===== src/rtl/tcm_pkg.sv =====
// Shared definitions for the tightly-coupled-memory arbiter.
// Holds the outstanding-transaction state encoding, the requester IDs
// used to index one-hot grant vectors, and the byte-to-word address shift.
package tcm_pkg;

   // IDLE: nothing outstanding; PEND_*: one response owed to that requester
   typedef enum logic [1:0] {
      IDLE     = 2'd0,
      PEND_IFU = 2'd1,
      PEND_LSU = 2'd2
   } tcm_state_e;

   // Bit positions inside the one-hot grant vector
   localparam logic SRC_IFU = 1'b0;
   localparam logic SRC_LSU = 1'b1;

   // Byte address bits below this index select a lane inside a word
   localparam int unsigned ADDR_LSB = 2;

endpackage


===== src/rtl/tcm_arb_grant.sv =====
// Priority and starvation logic for the TCM arbiter.
// Ports:
//   ifuValid_i   - fetch request pending
//   lsuValid_i   - load/store request pending
//   canAccept_i  - the arbiter can take a new transaction this cycle
//   starveCnt_i  - consecutive cycles the fetch side has been refused
//   grant_o      - one-hot grant, indexed by SRC_IFU / SRC_LSU
//   starveCnt_o  - next value of the starvation counter
module tcm_arb_grant
   import tcm_pkg::*;
#(
   parameter int STARVE_MAX = 4,
   parameter int CW         = 3
) (
   input  logic          ifuValid_i,
   input  logic          lsuValid_i,
   input  logic          canAccept_i,
   input  logic [CW-1:0] starveCnt_i,
   output logic [1:0]    grant_o,
   output logic [CW-1:0] starveCnt_o
);

   localparam logic [CW-1:0] STARVE_LIM = CW'(STARVE_MAX);

   logic starveForce;

   assign starveForce = (starveCnt_i == STARVE_LIM);

   // The load/store side normally wins a contested cycle; once the fetch
   // side has been refused often enough it takes the next contested grant.
   always_comb begin
      grant_o = '0;
      if (canAccept_i) begin
         if (ifuValid_i && lsuValid_i) begin
            if (starveForce) begin
               grant_o[SRC_IFU] = 1'b1;
            end else begin
               grant_o[SRC_LSU] = 1'b1;
            end
         end else begin
            grant_o[SRC_IFU] = ifuValid_i;
            grant_o[SRC_LSU] = lsuValid_i;
         end
      end
   end

   // Counts every cycle the fetch side asks and is refused, whether it lost
   // to the LSU or the arbiter was busy; saturates at the limit.
   always_comb begin
      starveCnt_o = starveCnt_i;
      if (grant_o[SRC_IFU]) begin
         starveCnt_o = '0;
      end else if (ifuValid_i && !starveForce) begin
         starveCnt_o = starveCnt_i + 1'b1;
      end
   end

endmodule


===== src/rtl/tcm_arbiter.sv =====
// Two-requester arbiter in front of a single-port synchronous SRAM.
// The fetch unit (IFU) and the load/store unit (LSU) share one SRAM port;
// at most one access is outstanding, and its response appears the cycle
// after the grant. A new grant may be made in the same cycle the previous
// response is consumed, giving one access per cycle.
// Ports:
//   clk, rst_n                      - clock, synchronous active-low reset
//   ifu_req_* / ifu_rsp_*           - fetch request and response channels
//   lsu_req_* / lsu_rsp_*           - load/store request and response channels
//   ram_addr/ram_din/ram_we/ram_wem - SRAM command (word index, data, masks)
//   ram_dout                        - SRAM read data, one cycle after address
module tcm_arbiter
   import tcm_pkg::*;
#(
   parameter int AW         = 32,
   parameter int DW         = 32,
   parameter int MW         = 4,
   parameter int STARVE_MAX = 4
) (
   input  logic          clk,
   input  logic          rst_n,
   input  logic          ifu_req_valid,
   output logic          ifu_req_ready,
   input  logic [AW-1:0] ifu_req_addr,
   output logic          ifu_rsp_valid,
   input  logic          ifu_rsp_ready,
   output logic [DW-1:0] ifu_rsp_rdata,
   input  logic          lsu_req_valid,
   output logic          lsu_req_ready,
   input  logic [AW-1:0] lsu_req_addr,
   input  logic          lsu_req_we,
   input  logic [MW-1:0] lsu_req_wem,
   input  logic [DW-1:0] lsu_req_wdata,
   output logic          lsu_rsp_valid,
   input  logic          lsu_rsp_ready,
   output logic [DW-1:0] lsu_rsp_rdata,
   output logic [AW-1:0] ram_addr,
   output logic [DW-1:0] ram_din,
   output logic          ram_we,
   output logic [MW-1:0] ram_wem,
   input  logic [DW-1:0] ram_dout
);

   localparam int CW = (STARVE_MAX < 1) ? 1 : $clog2(STARVE_MAX + 1);

   tcm_state_e    state_q, state_d;
   logic          isStore_q, isStore_d;
   logic [CW-1:0] starveCnt_q, starveCnt_d;
   logic [AW-1:0] lastRdAddr_q, lastRdAddr_d;

   logic          canAccept;
   logic [1:0]    grant;
   logic          grantIfu;
   logic          grantLsu;
   logic [AW-1:0] ifuWordAddr;
   logic [AW-1:0] lsuWordAddr;
   logic          unusedAddrBits;

   assign ifuWordAddr    = {{ADDR_LSB{1'b0}}, ifu_req_addr[AW-1:ADDR_LSB]};
   assign lsuWordAddr    = {{ADDR_LSB{1'b0}}, lsu_req_addr[AW-1:ADDR_LSB]};
   assign unusedAddrBits = ^{ifu_req_addr[ADDR_LSB-1:0], lsu_req_addr[ADDR_LSB-1:0]};

   // A new transaction fits when nothing is owed, or when the owed response
   // is being consumed this very cycle. Nothing is accepted during reset.
   always_comb begin
      canAccept = 1'b0;
      if (rst_n) begin
         unique case (state_q)
            IDLE:     canAccept = 1'b1;
            PEND_IFU: canAccept = ifu_rsp_ready;
            PEND_LSU: canAccept = lsu_rsp_ready;
            default:  canAccept = 1'b0;
         endcase
      end
   end

   tcm_arb_grant #(
      .STARVE_MAX (STARVE_MAX),
      .CW         (CW)
   ) u_grant (
      .ifuValid_i  (ifu_req_valid),
      .lsuValid_i  (lsu_req_valid),
      .canAccept_i (canAccept),
      .starveCnt_i (starveCnt_q),
      .grant_o     (grant),
      .starveCnt_o (starveCnt_d)
   );

   assign grantIfu      = grant[SRC_IFU];
   assign grantLsu      = grant[SRC_LSU];
   assign ifu_req_ready = grantIfu;
   assign lsu_req_ready = grantLsu;

   // Next-state logic: a consumed response returns to IDLE unless a new grant
   // in the same cycle moves straight to the next pending state. Only reads
   // record their word index, because stall cycles replay that index so the
   // SRAM keeps returning the pending read data.
   always_comb begin
      state_d      = state_q;
      isStore_d    = isStore_q;
      lastRdAddr_d = lastRdAddr_q;
      if (canAccept) begin
         state_d   = IDLE;
         isStore_d = 1'b0;
         if (grantIfu) begin
            state_d      = PEND_IFU;
            lastRdAddr_d = ifuWordAddr;
         end else if (grantLsu) begin
            state_d   = PEND_LSU;
            isStore_d = lsu_req_we;
            if (!lsu_req_we) begin
               lastRdAddr_d = lsuWordAddr;
            end
         end
      end
   end

   // SRAM command: the granted address in a grant cycle, otherwise the last
   // read index with writes disabled so the read data holds through stalls.
   always_comb begin
      ram_addr = lastRdAddr_q;
      ram_we   = 1'b0;
      if (grantIfu) begin
         ram_addr = ifuWordAddr;
      end else if (grantLsu) begin
         ram_addr = lsuWordAddr;
         ram_we   = lsu_req_we;
      end
   end

   assign ram_din = lsu_req_wdata;
   assign ram_wem = lsu_req_wem;

   // Responses come straight from the SRAM output; gating with rst_n drops a
   // pending response as soon as reset is asserted.
   assign ifu_rsp_valid = rst_n && (state_q == PEND_IFU);
   assign lsu_rsp_valid = rst_n && (state_q == PEND_LSU);
   assign ifu_rsp_rdata = ifu_rsp_valid ? ram_dout : '0;
   assign lsu_rsp_rdata = (lsu_rsp_valid && !isStore_q) ? ram_dout : '0;

   // State registers with synchronous reset
   always_ff @(posedge clk) begin
      if (!rst_n) begin
         state_q      <= IDLE;
         isStore_q    <= 1'b0;
         starveCnt_q  <= '0;
         lastRdAddr_q <= '0;
      end else begin
         state_q      <= state_d;
         isStore_q    <= isStore_d;
         starveCnt_q  <= starveCnt_d;
         lastRdAddr_q <= lastRdAddr_d;
      end
   end

endmodule


===== config.mk =====
export PLATFORM = ihp-sg13g2
export DESIGN_NAME = tcm_arbiter
export DESIGN_NICKNAME = d
export VERILOG_FILES = /design/src/rtl/tcm_pkg.sv /design/src/rtl/tcm_arb_grant.sv /design/src/rtl/tcm_arbiter.sv
export SDC_FILE = /design/constraint.sdc
export NUM_CORES = 1
export LEC_CHECK = 0
export ABC_AREA = 0
export BUFFER_PORTS_ARGS = -buffer_cell sg13g2_buf_4
export CAP_MARGIN = 15
export CORE_MARGIN = 24
export CORE_UTILIZATION = 45
export CTS_CLUSTER_DIAMETER = 200
export DETAILED_ROUTE_END_ITERATION = 7
export PLACE_DENSITY = 0.88
export SYNTH_ARGS = -nofsm -noshare
export SYNTH_HDL_FRONTEND = slang
export SYNTH_HIERARCHICAL = 1
export SYNTH_SLANG_ARGS = --single-unit

===== constraint.sdc =====
create_clock -name clk -period 3.4 [get_ports clk]
set_clock_uncertainty 0.1 [all_clocks]
set_input_delay 0 -clock clk [delete_from_list [all_inputs] [get_ports clk]]
set_output_delay 0 -clock clk [all_outputs]
set_load 0.005 [all_outputs]

Yosys cells after proc, flatten, opt, wreduce, memory -nomap -nowiden
Index checks and enable logic that the tools add are counted.
{"block": "totals", "register_bits": 38, "input_bits": 139, "out_inout_bits": 137, "word_cells": 38}
{"block": "op_classes", "addsub": 1, "n_eq_ne": 4, "muxes": 17, "bitwise_logic": 1, "n_reduce_logical": 11}
{"op": "32-bit two-way mux", "n": 7}
{"op": "2-bit two-way mux", "n": 4}
{"op": "1-bit logical AND", "n": 5}
{"op": "1-bit two-way mux", "n": 5}
{"op": "3-bit by 1-bit adder with 3-bit output, second input constant", "n": 1}
{"op": "3-bit equality test, second input constant", "n": 1}
{"op": "1-bit one-hot mux with 3 select lines", "n": 1}
{"op": "3-bit AND reduction", "n": 1}
{"op": "2-bit by 1-bit equality test with 1-bit output, second input constant", "n": 1}
{"op": "2-bit equality test, second input constant", "n": 1}
{"op": "1-bit logical NOT", "n": 2}
{"op": "2-bit logical NOT", "n": 1}
{"op": "2-bit by 1-bit inequality test with 1-bit output, second input constant", "n": 1}
{"op": "2-bit nonzero test", "n": 1}
{"op": "2-bit OR reduction", "n": 1}
{"op": "1-bit NOT", "n": 1}

Logic depth before layout (Yosys ltp)
Gate-level depths: netlist of the first run.
{"block": "logic_depth", "ltp_word": 6, "ltp_mapped": 12, "depth_no_buf": 8}

Cells and area by module
The synthesis of the first run kept the hierarchy.
{"mod": "tcm_arbiter", "instances": 1, "cells_per_inst": 347, "area_per_inst_um2": 5172.9, "seq_area_each_um2": 1763.6}
{"mod": "tcm_arb_grant", "instances": 1, "cells_per_inst": 21, "area_per_inst_um2": 205.0, "seq_area_each_um2": 0.0}

Worst setup path after synthesis of the first run
No wires, ideal clock.
{"block": "synth_path", "kind": "register to register", "from": "reg state_q[1]", "to": "reg lastRdAddr_q[0]", "setup_ns": 0.121, "arrival_time_ns": 1.338, "required_time_ns": 3.179, "setup_slack_ns": 1.841, "stages_incl_launch_ff": 13, "path_buffers": 6, "period_less_slack_ns": 1.559, "cell_sequence": "dfrbpq_1 -> nand2b_1 -> o21ai_1 -> buf_4 -> buf_2 -> and3_1 -> buf_4 -> a21o_1 -> buf_1 -> and2_1 -> buf_8 -> buf_16 -> o21ai_1"}
{"block": "synth_between", "elab_chain_cells": 6, "word_cells_on_any_way": 10, "classes_between": "eq/ne: 3; mux: 4; reduce/logical: 3"}
{"element": "from (decl)", "line": "tcm_arbiter.sv:46", "rtl": "tcm_state_e state_q, state_d;"}
{"element": "from (signal assigned)", "line": "tcm_arbiter.sv:149", "rtl": "state_q <= state_d;"}
{"element": "2-bit equality test, or another cell as far along", "line": "tcm_arbiter.sv:68", "rtl": "unique case (state_q)"}
{"element": "1-bit one-hot mux with 3 select lines *", "line": "tcm_arbiter.sv:68"}
{"element": "1-bit two-way mux *", "line": "tcm_arbiter.sv:67", "rtl": "if (rst_n) begin"}
{"element": "named net canAccept", "line": "tcm_arbiter.sv:51", "rtl": "logic canAccept;"}
{"element": "2-bit two-way mux *", "line": "tcm_arb_grant.sv:33", "rtl": "if (canAccept_i) begin"}
{"element": "named net ifu_req_ready", "line": "tcm_arbiter.sv:23", "rtl": "output logic ifu_req_ready,"}
{"element": "2-bit by 1-bit inequality test with 1-bit output (no source line) / 2-bit nonzero test (equally long branches)"}
{"element": "3-bit AND reduction (no source line)"}
{"element": "to (signal assigned)", "line": "tcm_arbiter.sv:152", "rtl": "lastRdAddr_q <= lastRdAddr_d;"}
{"element": "to (decl)", "line": "tcm_arbiter.sv:49", "rtl": "logic [AW-1:0] lastRdAddr_q, lastRdAddr_d;"}
The timed path passes the listed nets; every way through them passes the cells marked *.
A chain may end at the register's enable or synchronous reset.

Worst setup path after layout of the first run
{"block": "layout_path", "from": "in rst_n", "to": "reg lastRdAddr_q[23]"}
{"block": "layout_between", "elab_chain_cells": 4, "word_cells_on_any_way": 6, "classes_between": "eq/ne: 1; mux: 3; reduce/logical: 2"}
{"element": "from (decl)", "line": "tcm_arbiter.sv:21", "rtl": "input logic rst_n,"}
{"element": "1-bit two-way mux", "line": "tcm_arbiter.sv:67"}
{"element": "2-bit two-way mux", "line": "tcm_arb_grant.sv:33"}
{"element": "2-bit by 1-bit inequality test with 1-bit output (no source line) / 2-bit nonzero test (equally long branches)"}
{"element": "3-bit AND reduction (no source line)"}
Several ways; a longest one is shown, not always the timed one.

==> results.json, run 1 <==
{
  "status": "completed",
  "end_kind": "flip-flop",
  "cts_resized": 0,
  "timing.rr.start": "state_q[1]",
  "period_share": 0.7575,
  "cts_hold_buf": 97,
  "clk_latency_ps": 220,
  "clock.fmax_ghz": 0.3883,
  "overflow": 0,
  "gp_congestion": 0.6124,
  "p_int_mw": 0.9750,
  "worstPathArrival_ps": 2570,
  "use_metal2": 0.3080,
  "io-pin-count": 276,
  "cp_max_fo": 8,
  "startpoint": "rst_n",
  "dr.pass1.iters": 4,
  "grt_max_degree": 9,
  "metal4_usage": 0.004479,
  "drt.antenna.violating_nets": 0,
  "drc": 0,
  "taps": 0,
  "comb_power_share": 0.325,
  "synth_area_um2": 5378,
  "slew_viol_final": 0,
  "final_common_cell": "buf_4",
  "worst_pin_slew_ps": 321.3,
  "clk_pin_slew_worst_paths_ps": 40,
  "rsz0062_at_grt": "false",
  "postCtsSetupBuffers": 0,
  "grt_pass1_wl_um": 32600,
  "synth_seq_area_share": 0.3279,
  "worst_hold_path_type": "primary input to flip-flop",
  "cap_violations": 0,
  "gr-max-usage-layer": "Metal2",
  "utilization": 0.8494,
  "cts_buffers": 9,
  "grt_use_total": 0.1244,
  "total_power_mw": 1.239,
  "p_per_area_nw_per_um2": 126.5,
  "die-width_um": 157.3,
  "synth.area.top_cells": "dfrbpq_1 (33%), mux2_1 (21%), and2_1 (12%)",
  "crit_required_ps": 3400,
  "whs_ps": 7.260,
  "finalSetupTns_ps": 0,
  "yosys.area.top_type": "dfrbpq_1",
  "rows": 28,
  "final_hold_viol_count": 0,
  "synth_area_per_cell_um2": 14.61,
  "num_antenna_cells": 0,
  "postSynthCellCount": 368,
  "clkPwrFrac": 0.164,
  "tritoncts": "done",
  "hpwlAfterDp_um": 15330,
  "first_iter_violations": 244,
  "antenna_found_initial": 0,
  "synth.distinct_cells": 26,
  "numPortBuffers": 197,
  "layout-drive-gt1-share": 0.3088,
  "switchingPower_mw": 0.2635,
  "final_cell_mix": "buf_4 (206), dlygate4sd3_1 (97), and2_1 (71)",
  "core_area_um2": 11530,
  "synth_top_area_frac": 0.3279,
  "ir_drop_uv": 2709,
  "clockBufferDepth": 2,
  "die_h_um": 157.3,
  "syn_to_final_growth_pct": 82.15,
  "seqPwrFrac": 0.511,
  "wire_per_inst_um": 34.64,
  "wl_um": 23560,
  "min_from": "ifu_req_addr[15]",
  "p_leak_nw": 235.7,
  "root_buffer": "buf_4",
  "num_vias": 3736,
  "drv_fanout": 0,
  "grt_pass1_vias": 3736,
  "h-tree-depth": 3,
  "initial_utilization": 0.4663,
  "synth_seq_cells": 36,
  "swShare": 0.2127,
  "numClockSinks": 36,
  "final_nets": 817,
  "start_kind": "primary input",
  "viasPerCell": 5.494,
  "period_minus_slack_ps": 2576,
  "metal3_usage": 0.1982,
  "path_class": "primary input to flip-flop",
  "fp.dieArea_um2": 24750,
  "final-setup-viol-count": 0,
  "relSlewSlack": 0.8719,
  "ys_warn_count": 4
}
-- registers in the layout, indices dropped and copies added, names as in the netlist --
name	count
lastRdAddr_q	30
starveCnt_q	3
state_q	2
isStore_q	1
-- routing by layer --
layer | vias up | wire length, µm
Metal1 | 1803 | -
Metal2 | 1784 | 11360
Metal3 | 149 | 11240
Metal4 | 0 | 956
Metal5 | - | 0
-- through the flow --
step	cells	instance area, µm²	setup WS (ps)
6_report	680	9796	824.4
5_1_grt	680	9796	677.0
4_1_cts	680	9796	881.4
3_5_place_dp	570	8060	1254
3_3_place_gp	570	8060	1285
2_1_floorplan	404	5639	1841
-- cells by family (layout without fill, tap and decap cells) --
logic type,after synthesis,count (layout),synth area share
compound gates,41,41,0.07152
buf+inv,69,345,0.1323
flops,36,36,0.3279
other cells,2,38,0.002699
simple gates,159,159,0.2598
mux,61,61,0.2058
-- cell type report --
type,count,area (µm²)
clock buffer,9,130.6
tie,38,275.8
fill,362,1736
clock inverter,4,21.77
multi-input combinational,261,2889
sequential,36,1764
timing repair buffer,330,4705
inverter,2,10.89
-- cells in the mapped netlist, drive strengths merged --
master / instances
a221oi: 1
nand2: 36
a21o: 2
a21oi: 2
nor3: 1
nor2b: 7
tiehi: 1
dfrbpq: 36
o21ai: 36
and2: 71
nand3b: 2
nand3: 31
nor2: 4
tielo: 1
inv: 2
buf: 67
mux2: 61
nand2b: 6
and3: 1
-- path summary, 6_finish.rpt --
kind,endpoint,slack [ps],cells after the start
hold / removal,lastRdAddr_q[13],7,4
hold reg to reg,lastRdAddr_q[3],200,2
setup reg to reg,lastRdAddr_q[23],970,10
setup / recovery,lastRdAddr_q[23],820,13
-- power by group through the flow --
stage	registers [mW]	clock network, mW	logic (mW)
final	0.633	0.204	0.402
after global routing	0.635	0.226	0.429
after CTS	0.633	0.206	0.390
after detailed placement	0.639	0	0.307
after global placement	0.638	0	0.300
after floorplan	0.634	0	0.164
-- critical path, cell delays in order --
cell           delay [ps]
dlygate4sd3_1         370
buf_4                 110
buf_1                 140
nand2b_1               80
o21ai_1               210
and3_1                200
buf_1                 190
buf_1                 240
buf_1                 260
mux2_1                240
dlygate4sd3_1         410
nand3_1                60
o21ai_1                50
Note: power is estimated with default switching activity, not from simulation.
==> run 2: changes to the inputs <==
--- a/config.mk
+++ b/config.mk
@@ -9,10 +9,10 @@
 export BUFFER_PORTS_ARGS = -buffer_cell sg13g2_buf_4
 export CAP_MARGIN = 15
 export CORE_MARGIN = 24
-export CORE_UTILIZATION = 45
+export CORE_UTILIZATION = 42
 export CTS_CLUSTER_DIAMETER = 200
 export DETAILED_ROUTE_END_ITERATION = 7
-export PLACE_DENSITY = 0.88
+export PLACE_DENSITY = 0.83
 export SYNTH_ARGS = -nofsm -noshare
 export SYNTH_HDL_FRONTEND = slang
 export SYNTH_HIERARCHICAL = 1
==> constraint.sdc (replaced) <==
create_clock -name clk -period 2.55 [get_ports clk]
set_clock_uncertainty 0.1 [all_clocks]
set_input_delay 0 -clock clk [delete_from_list [all_inputs] [get_ports clk]]
set_output_delay 0 -clock clk [all_outputs]
set_load 0.005 [all_outputs]
==> run 2 against run 1 <==
Sequential power grew 33%; sequential cell count is the same; non-clock buffer count grew 7; final cell count grew 1.0%; global-route usage shrank 1.3 points; sequential share of layout area shrank 0.16 points; power grew 33%; wire length shrank 6.3%; critical endpoint is now lastRdAddr_q[2].
==> results.json, run 2 (synthesis results as in run 1) <==
{
  "status": "completed",
  "initial_utilization": 0.4349,
  "p_per_area_nw_per_um2": 166.9,
  "first_iter_violations": 194,
  "relSlewSlack": 0.8501,
  "cts_resized": 0,
  "period_minus_slack_ps": 2242,
  "start_kind": "flip-flop",
  "io-pin-count": 276,
  "largest_registers": "lastRdAddr_q (30), starveCnt_q (3), state_q (2)",
  "clk_pin_slew_worst_paths_ps": 40,
  "rows": 29,
  "period_share": 0.8794,
  "taps": 0,
  "clk_latency_ps": 220,
  "path_class": "flip-flop to flip-flop",
  "overflow": 0,
  "final_common_cell": "buf_4",
  "timing.rr.start": "state_q[1]",
  "fp.dieArea_um2": 25970,
  "gp_congestion": 0.6477,
  "core_area_um2": 12370,
  "grt_max_degree": 9,
  "clock.fmax_ghz": 0.4459,
  "total_power_mw": 1.650,
  "slew_viol_final": 0,
  "worst_pin_slew_ps": 375.8,
  "layout-drive-gt1-share": 0.3071,
  "antenna_found_initial": 0,
  "rsz0062_at_grt": "false",
  "die-width_um": 161.2,
  "dr.pass1.iters": 4,
  "syn_to_final_growth_pct": 83.81,
  "die_h_um": 161.2,
  "h-tree-depth": 3,
  "final_cell_mix": "buf_4 (206), dlygate4sd3_1 (101), and2_1 (71)",
  "numPortBuffers": 197,
  "worstPathArrival_ps": 2250,
  "worst-r2r-cell-count": 9,
  "viasPerCell": 5.218,
  "num_vias": 3585,
  "crit_required_ps": 2560,
  "worst_hold_path_type": "primary input to flip-flop",
  "hpwlAfterDp_um": 14570,
  "crit_end": "lastRdAddr_q[2]",
  "finalSetupTns_ps": 0,
  "end_kind": "flip-flop",
  "ir_drop_uv": 2551,
  "num_antenna_cells": 0,
  "dp_cells": 573,
  "drv_fanout": 0,
  "startpoint": "state_q[1]",
  "min_from": "rst_n",
  "cap_violations": 0,
  "largest_register_ffs": 30,
  "grt_pass1_vias": 3670,
  "final_nets": 824,
  "cts_buffers": 9,
  "drt.antenna.violating_nets": 0,
  "wire_per_inst_um": 32.12,
  "root_buffer": "buf_4",
  "wl_um": 22070,
  "grt_use_total": 0.1115,
  "numClockSinks": 36,
  "p_leak_nw": 277.3,
  "r2r_slack_ps": 310,
  "final_hold_viol_count": 0,
  "rr_endpoint": "lastRdAddr_q[2]",
  "whs_ps": 26.01,
  "grt_pass1_wl_um": 31150,
  "final-setup-viol-count": 0,
  "regMostFlops": "lastRdAddr_q",
  "tritoncts": "done",
  "drc": 0,
  "finalNonFillerCells": 687,
  "clockBufferDepth": 2,
  "cp_max_fo": 8
}
run 2: timing repair:
action                    4_1_cts  5_1_grt
hold endpoints to repair       71        0
setup buffers                   0        0
hold buffers                  101        0
run 2: how the worst min path moves through the flow:
| stage | to | slack, ps | depth (start not counted) |
|---|---|---|---|
| after CTS | lastRdAddr_q[22] | 10 | 4 |
| after global placement | ram_din[26] | -100 | 0 |
| after floorplan | ram_din[0] | -50 | 1 |
| after global routing | lastRdAddr_q[22] | 20 | 4 |
| final | lastRdAddr_q[22] | 30 | 4 |
| after detailed placement | ram_din[26] | -100 | 0 |
run 2: per-layer routing:
metal   up-vias  wire (µm)  global-route usage
Metal3       89       9742              0.1673
Metal5        -          0                   0
Metal2     1681      11700              0.2911
Metal1     1815          -                   -
Metal4        0        628            0.001737
run 2: where the power goes:
part / internal (mW) / switching, mW
Combinational: 0.347 / 0.191
Clock: 0.134 / 0.134
Sequential: 0.825 / 0.0178
Total: 1.31 / 0.344
run 2: layout make-up:
type	instances	area, µm²
Clock inverter	4	21.77
Inverter	2	10.89
Clock buffer	9	130.6
Timing Repair Buffer	337	4794
Multi-Input combinational cell	261	2889
Fill cell	462	2480
Tie cell	38	275.8
Sequential cell	36	1764
run 2: worst max-delay path: stages (launching register included):
cell	delay [ps]
dfrbpq_1	220
nand2b_1	110
o21ai_1	170
and3_1	300
buf_1	230
buf_1	260
mux2_1	240
dlygate4sd3_1	400
nand3_1	50
o21ai_1	40
run 2: stage by stage:
stage / setup slack, ps / util / cell area (µm²)
3_3_place_gp: 757.9 / 0.6537 / 8083
6_report: 307.5 / 0.7994 / 9885
2_1_floorplan: 990.9 / - / 5639
5_1_grt: 157.2 / 0.7994 / 9885
3_5_place_dp: 679.1 / 0.6537 / 8083
4_1_cts: 317.2 / 0.7994 / 9885
==> run 3: changes to the inputs <==
--- a/config.mk
+++ b/config.mk
@@ -9,10 +9,11 @@
 export BUFFER_PORTS_ARGS = -buffer_cell sg13g2_buf_4
 export CAP_MARGIN = 15
 export CORE_MARGIN = 24
-export CORE_UTILIZATION = 42
+export CORE_UTILIZATION = 38
 export CTS_CLUSTER_DIAMETER = 200
+export CTS_CLUSTER_SIZE = 4
 export DETAILED_ROUTE_END_ITERATION = 7
-export PLACE_DENSITY = 0.83
+export PLACE_DENSITY = 0.79
 export SYNTH_ARGS = -nofsm -noshare
 export SYNTH_HDL_FRONTEND = slang
 export SYNTH_HIERARCHICAL = 1
==> constraint.sdc (replaced) <==
create_clock -name clk -period 2 [get_ports clk]
set_clock_uncertainty 0.1 [all_clocks]
set_input_delay 0 -clock clk [delete_from_list [all_inputs] [get_ports clk]]
set_output_delay 0 -clock clk [all_outputs]
set_load 0.005 [all_outputs]
==> run 3 against run 2 <==
Worst hold slack lost 9.0 ps; design area grew 0.15%; critical path depth shrank 1; count of clock-buffer cells in the layout is the same; via count shrank 0.84%; combinational power grew 26%; critical path type is now flip-flop to output port; largest cell class unchanged; largest power group unchanged.
==> results.json, run 3 (synthesis results as in run 1) <==
{
  "status": "completed",
  "worst_hold_path_type": "primary input to flip-flop",
  "layout-drive-gt1-share": 0.3188,
  "wire_per_inst_um": 32.05,
  "final_hold_viol_count": 0,
  "num_vias": 3555,
  "slowest_stage": "and3_2",
  "period_share": 0.9196,
  "regMostFlops": "lastRdAddr_q",
  "period_minus_slack_ps": 1839,
  "relSlewSlack": 0.9089,
  "grt_max_degree": 9,
  "cp_max_fo": 8,
  "utilization": 0.7363,
  "grt_use_total": 0.1032,
  "die-width_um": 167.0,
  "stdcell_area_um2": 9899,
  "cp_num_buf_inv": 3,
  "worstPathArrival_ps": 1740,
  "largest_registers": "lastRdAddr_q (30), starveCnt_q (3), state_q (2)",
  "place_area_um2": 8085,
  "total_power_mw": 2.095,
  "clk_latency_ps": 220,
  "regArea_um2": 1764,
  "gp_congestion": 0.6149,
  "die_h_um": 167.0,
  "overflow": 0,
  "initial_utilization": 0.4000,
  "rsz0062_at_grt": "false",
  "slew_viol_final": 0,
  "final_cell_mix": "buf_4 (206), dlygate4sd3_1 (101), and2_1 (71)",
  "numClockSinks": 36,
  "grt_pass1_wl_um": 31410,
  "final-setup-viol-count": 0,
  "h-tree-depth": 3,
  "viasPerCell": 5.175,
  "cap_violations": 0,
  "root_buffer": "buf_4",
  "grt_pass1_vias": 3700,
  "wl_um": 22020,
  "drt.antenna.violating_nets": 0,
  "finalNonFillerCells": 687,
  "largest_register_ffs": 30,
  "cts_buffers": 9,
  "dp_cells": 573,
  "p_per_area_nw_per_um2": 211.7,
  "finalSetupTns_ps": 0,
  "dr.pass1.iters": 4,
  "path_class": "flip-flop to output port",
  "fp.dieArea_um2": 27880,
  "crit_path_cell_trace": "nand2b_1 > o21ai_1 > and3_2 > buf_2 > buf_1 > mux2_1 > mux2_1 > buf_4",
  "worst_pin_slew_ps": 228.3,
  "numPortBuffers": 197,
  "core_area_um2": 13440,
  "num_antenna_cells": 0,
  "clk_pin_slew_worst_paths_ps": 40,
  "tritoncts": "done",
  "drv_fanout": 0,
  "clockBufferDepth": 2,
  "ir_drop_uv": 6452,
  "drc": 0,
  "start_kind": "flip-flop",
  "first_iter_violations": 271,
  "io-pin-count": 276,
  "final_nets": 824,
  "syn_to_final_growth_pct": 84.08,
  "clock.fmax_ghz": 0.5437,
  "cp_top_family": "buffers and inverters",
  "taps": 0,
  "hpwlAfterDp_um": 14400,
  "path_common_cell": "mux2_1",
  "p_leak_nw": 342.4,
  "critPathMaxStageDelay_ps": 240,
  "antenna_found_initial": 0,
  "final_common_cell": "buf_4",
  "multiInputGateArea_um2": 2892,
  "rows": 30,
  "fillCellCount": 549,
  "crit_required_ps": 1900,
  "end_kind": "output port"
}
==> run 3: cell count changes in the layout (fill, tap and decap cells not counted) <==
cell	before	now
nor2_1	3	2
buf_1	38	32
and3_1	1	0
buf_2	1	7
nor2_2	1	2
and3_2	0	1
==> run 3: final timing paths <==
path | slack [ps] | start | cells after the start | end
min | 20 | lsu_req_valid | 4 | starveCnt_q[0]
min reg2reg | 200 | lastRdAddr_q[16] | 2 | lastRdAddr_q[16]
max reg2reg | 210 | state_q[1] | 10 | lastRdAddr_q[12]
max | 160 | state_q[1] | 8 | ram_addr[5]
==> run 3: what timing repair did <==
action | 4_1_cts | 5_1_grt
hold endpoints to repair | 71 | 0
gates resized for setup | 1 | 6
hold buffers | 101 | 0
endpoints found under the setup margin | 15 | 32
setup buffers | 0 | 0
==> run 3: worst register-to-register path, delay by kind of cell, from the launching register on <==
kind / cells / stage delay, ps
AOI/OAI and AO/OA: 3 / 410
DFF: 1 / 230
buffers and inverters: 3 / 500
and+or+nand+nor: 4 / 430
==> run 3: final cells by class <==
type | count | area share
inverter | 2 | 0.001100
clock inverter | 4 | 0.002199
multi-input combinational | 261 | 0.2922
timing repair buffer | 337 | 0.4853
tie | 38 | 0.02786
clock buffer | 9 | 0.01320
sequential | 36 | 0.1782
==> run 3: metrics by stage <==
| step | hold WS (ps) | setup slack, ps |
|---|---|---|
| 3_5_place_dp | -99.98 | 213.0 |
| 6_report | 17.04 | 160.9 |
| 3_3_place_gp | -99.98 | 266.1 |
| 5_1_grt | 20.41 | 24.25 |
| 2_1_floorplan | -46.54 | 440.9 |
| 4_1_cts | 9.529 | 66.86 |
==> run 3: layer usage <==
layer / routed length, µm / global-route usage
Metal4: 452 / 0.002226
Metal2: 11060 / 0.2506
Metal5: 0 / 0
Metal3: 10510 / 0.1691
==> run 3: power by group <==
| group | internal, mW | switching [mW] |
|---|---|---|
| Sequential | 1.05 | 0.0235 |
| Combinational | 0.434 | 0.243 |
| Clock | 0.171 | 0.172 |
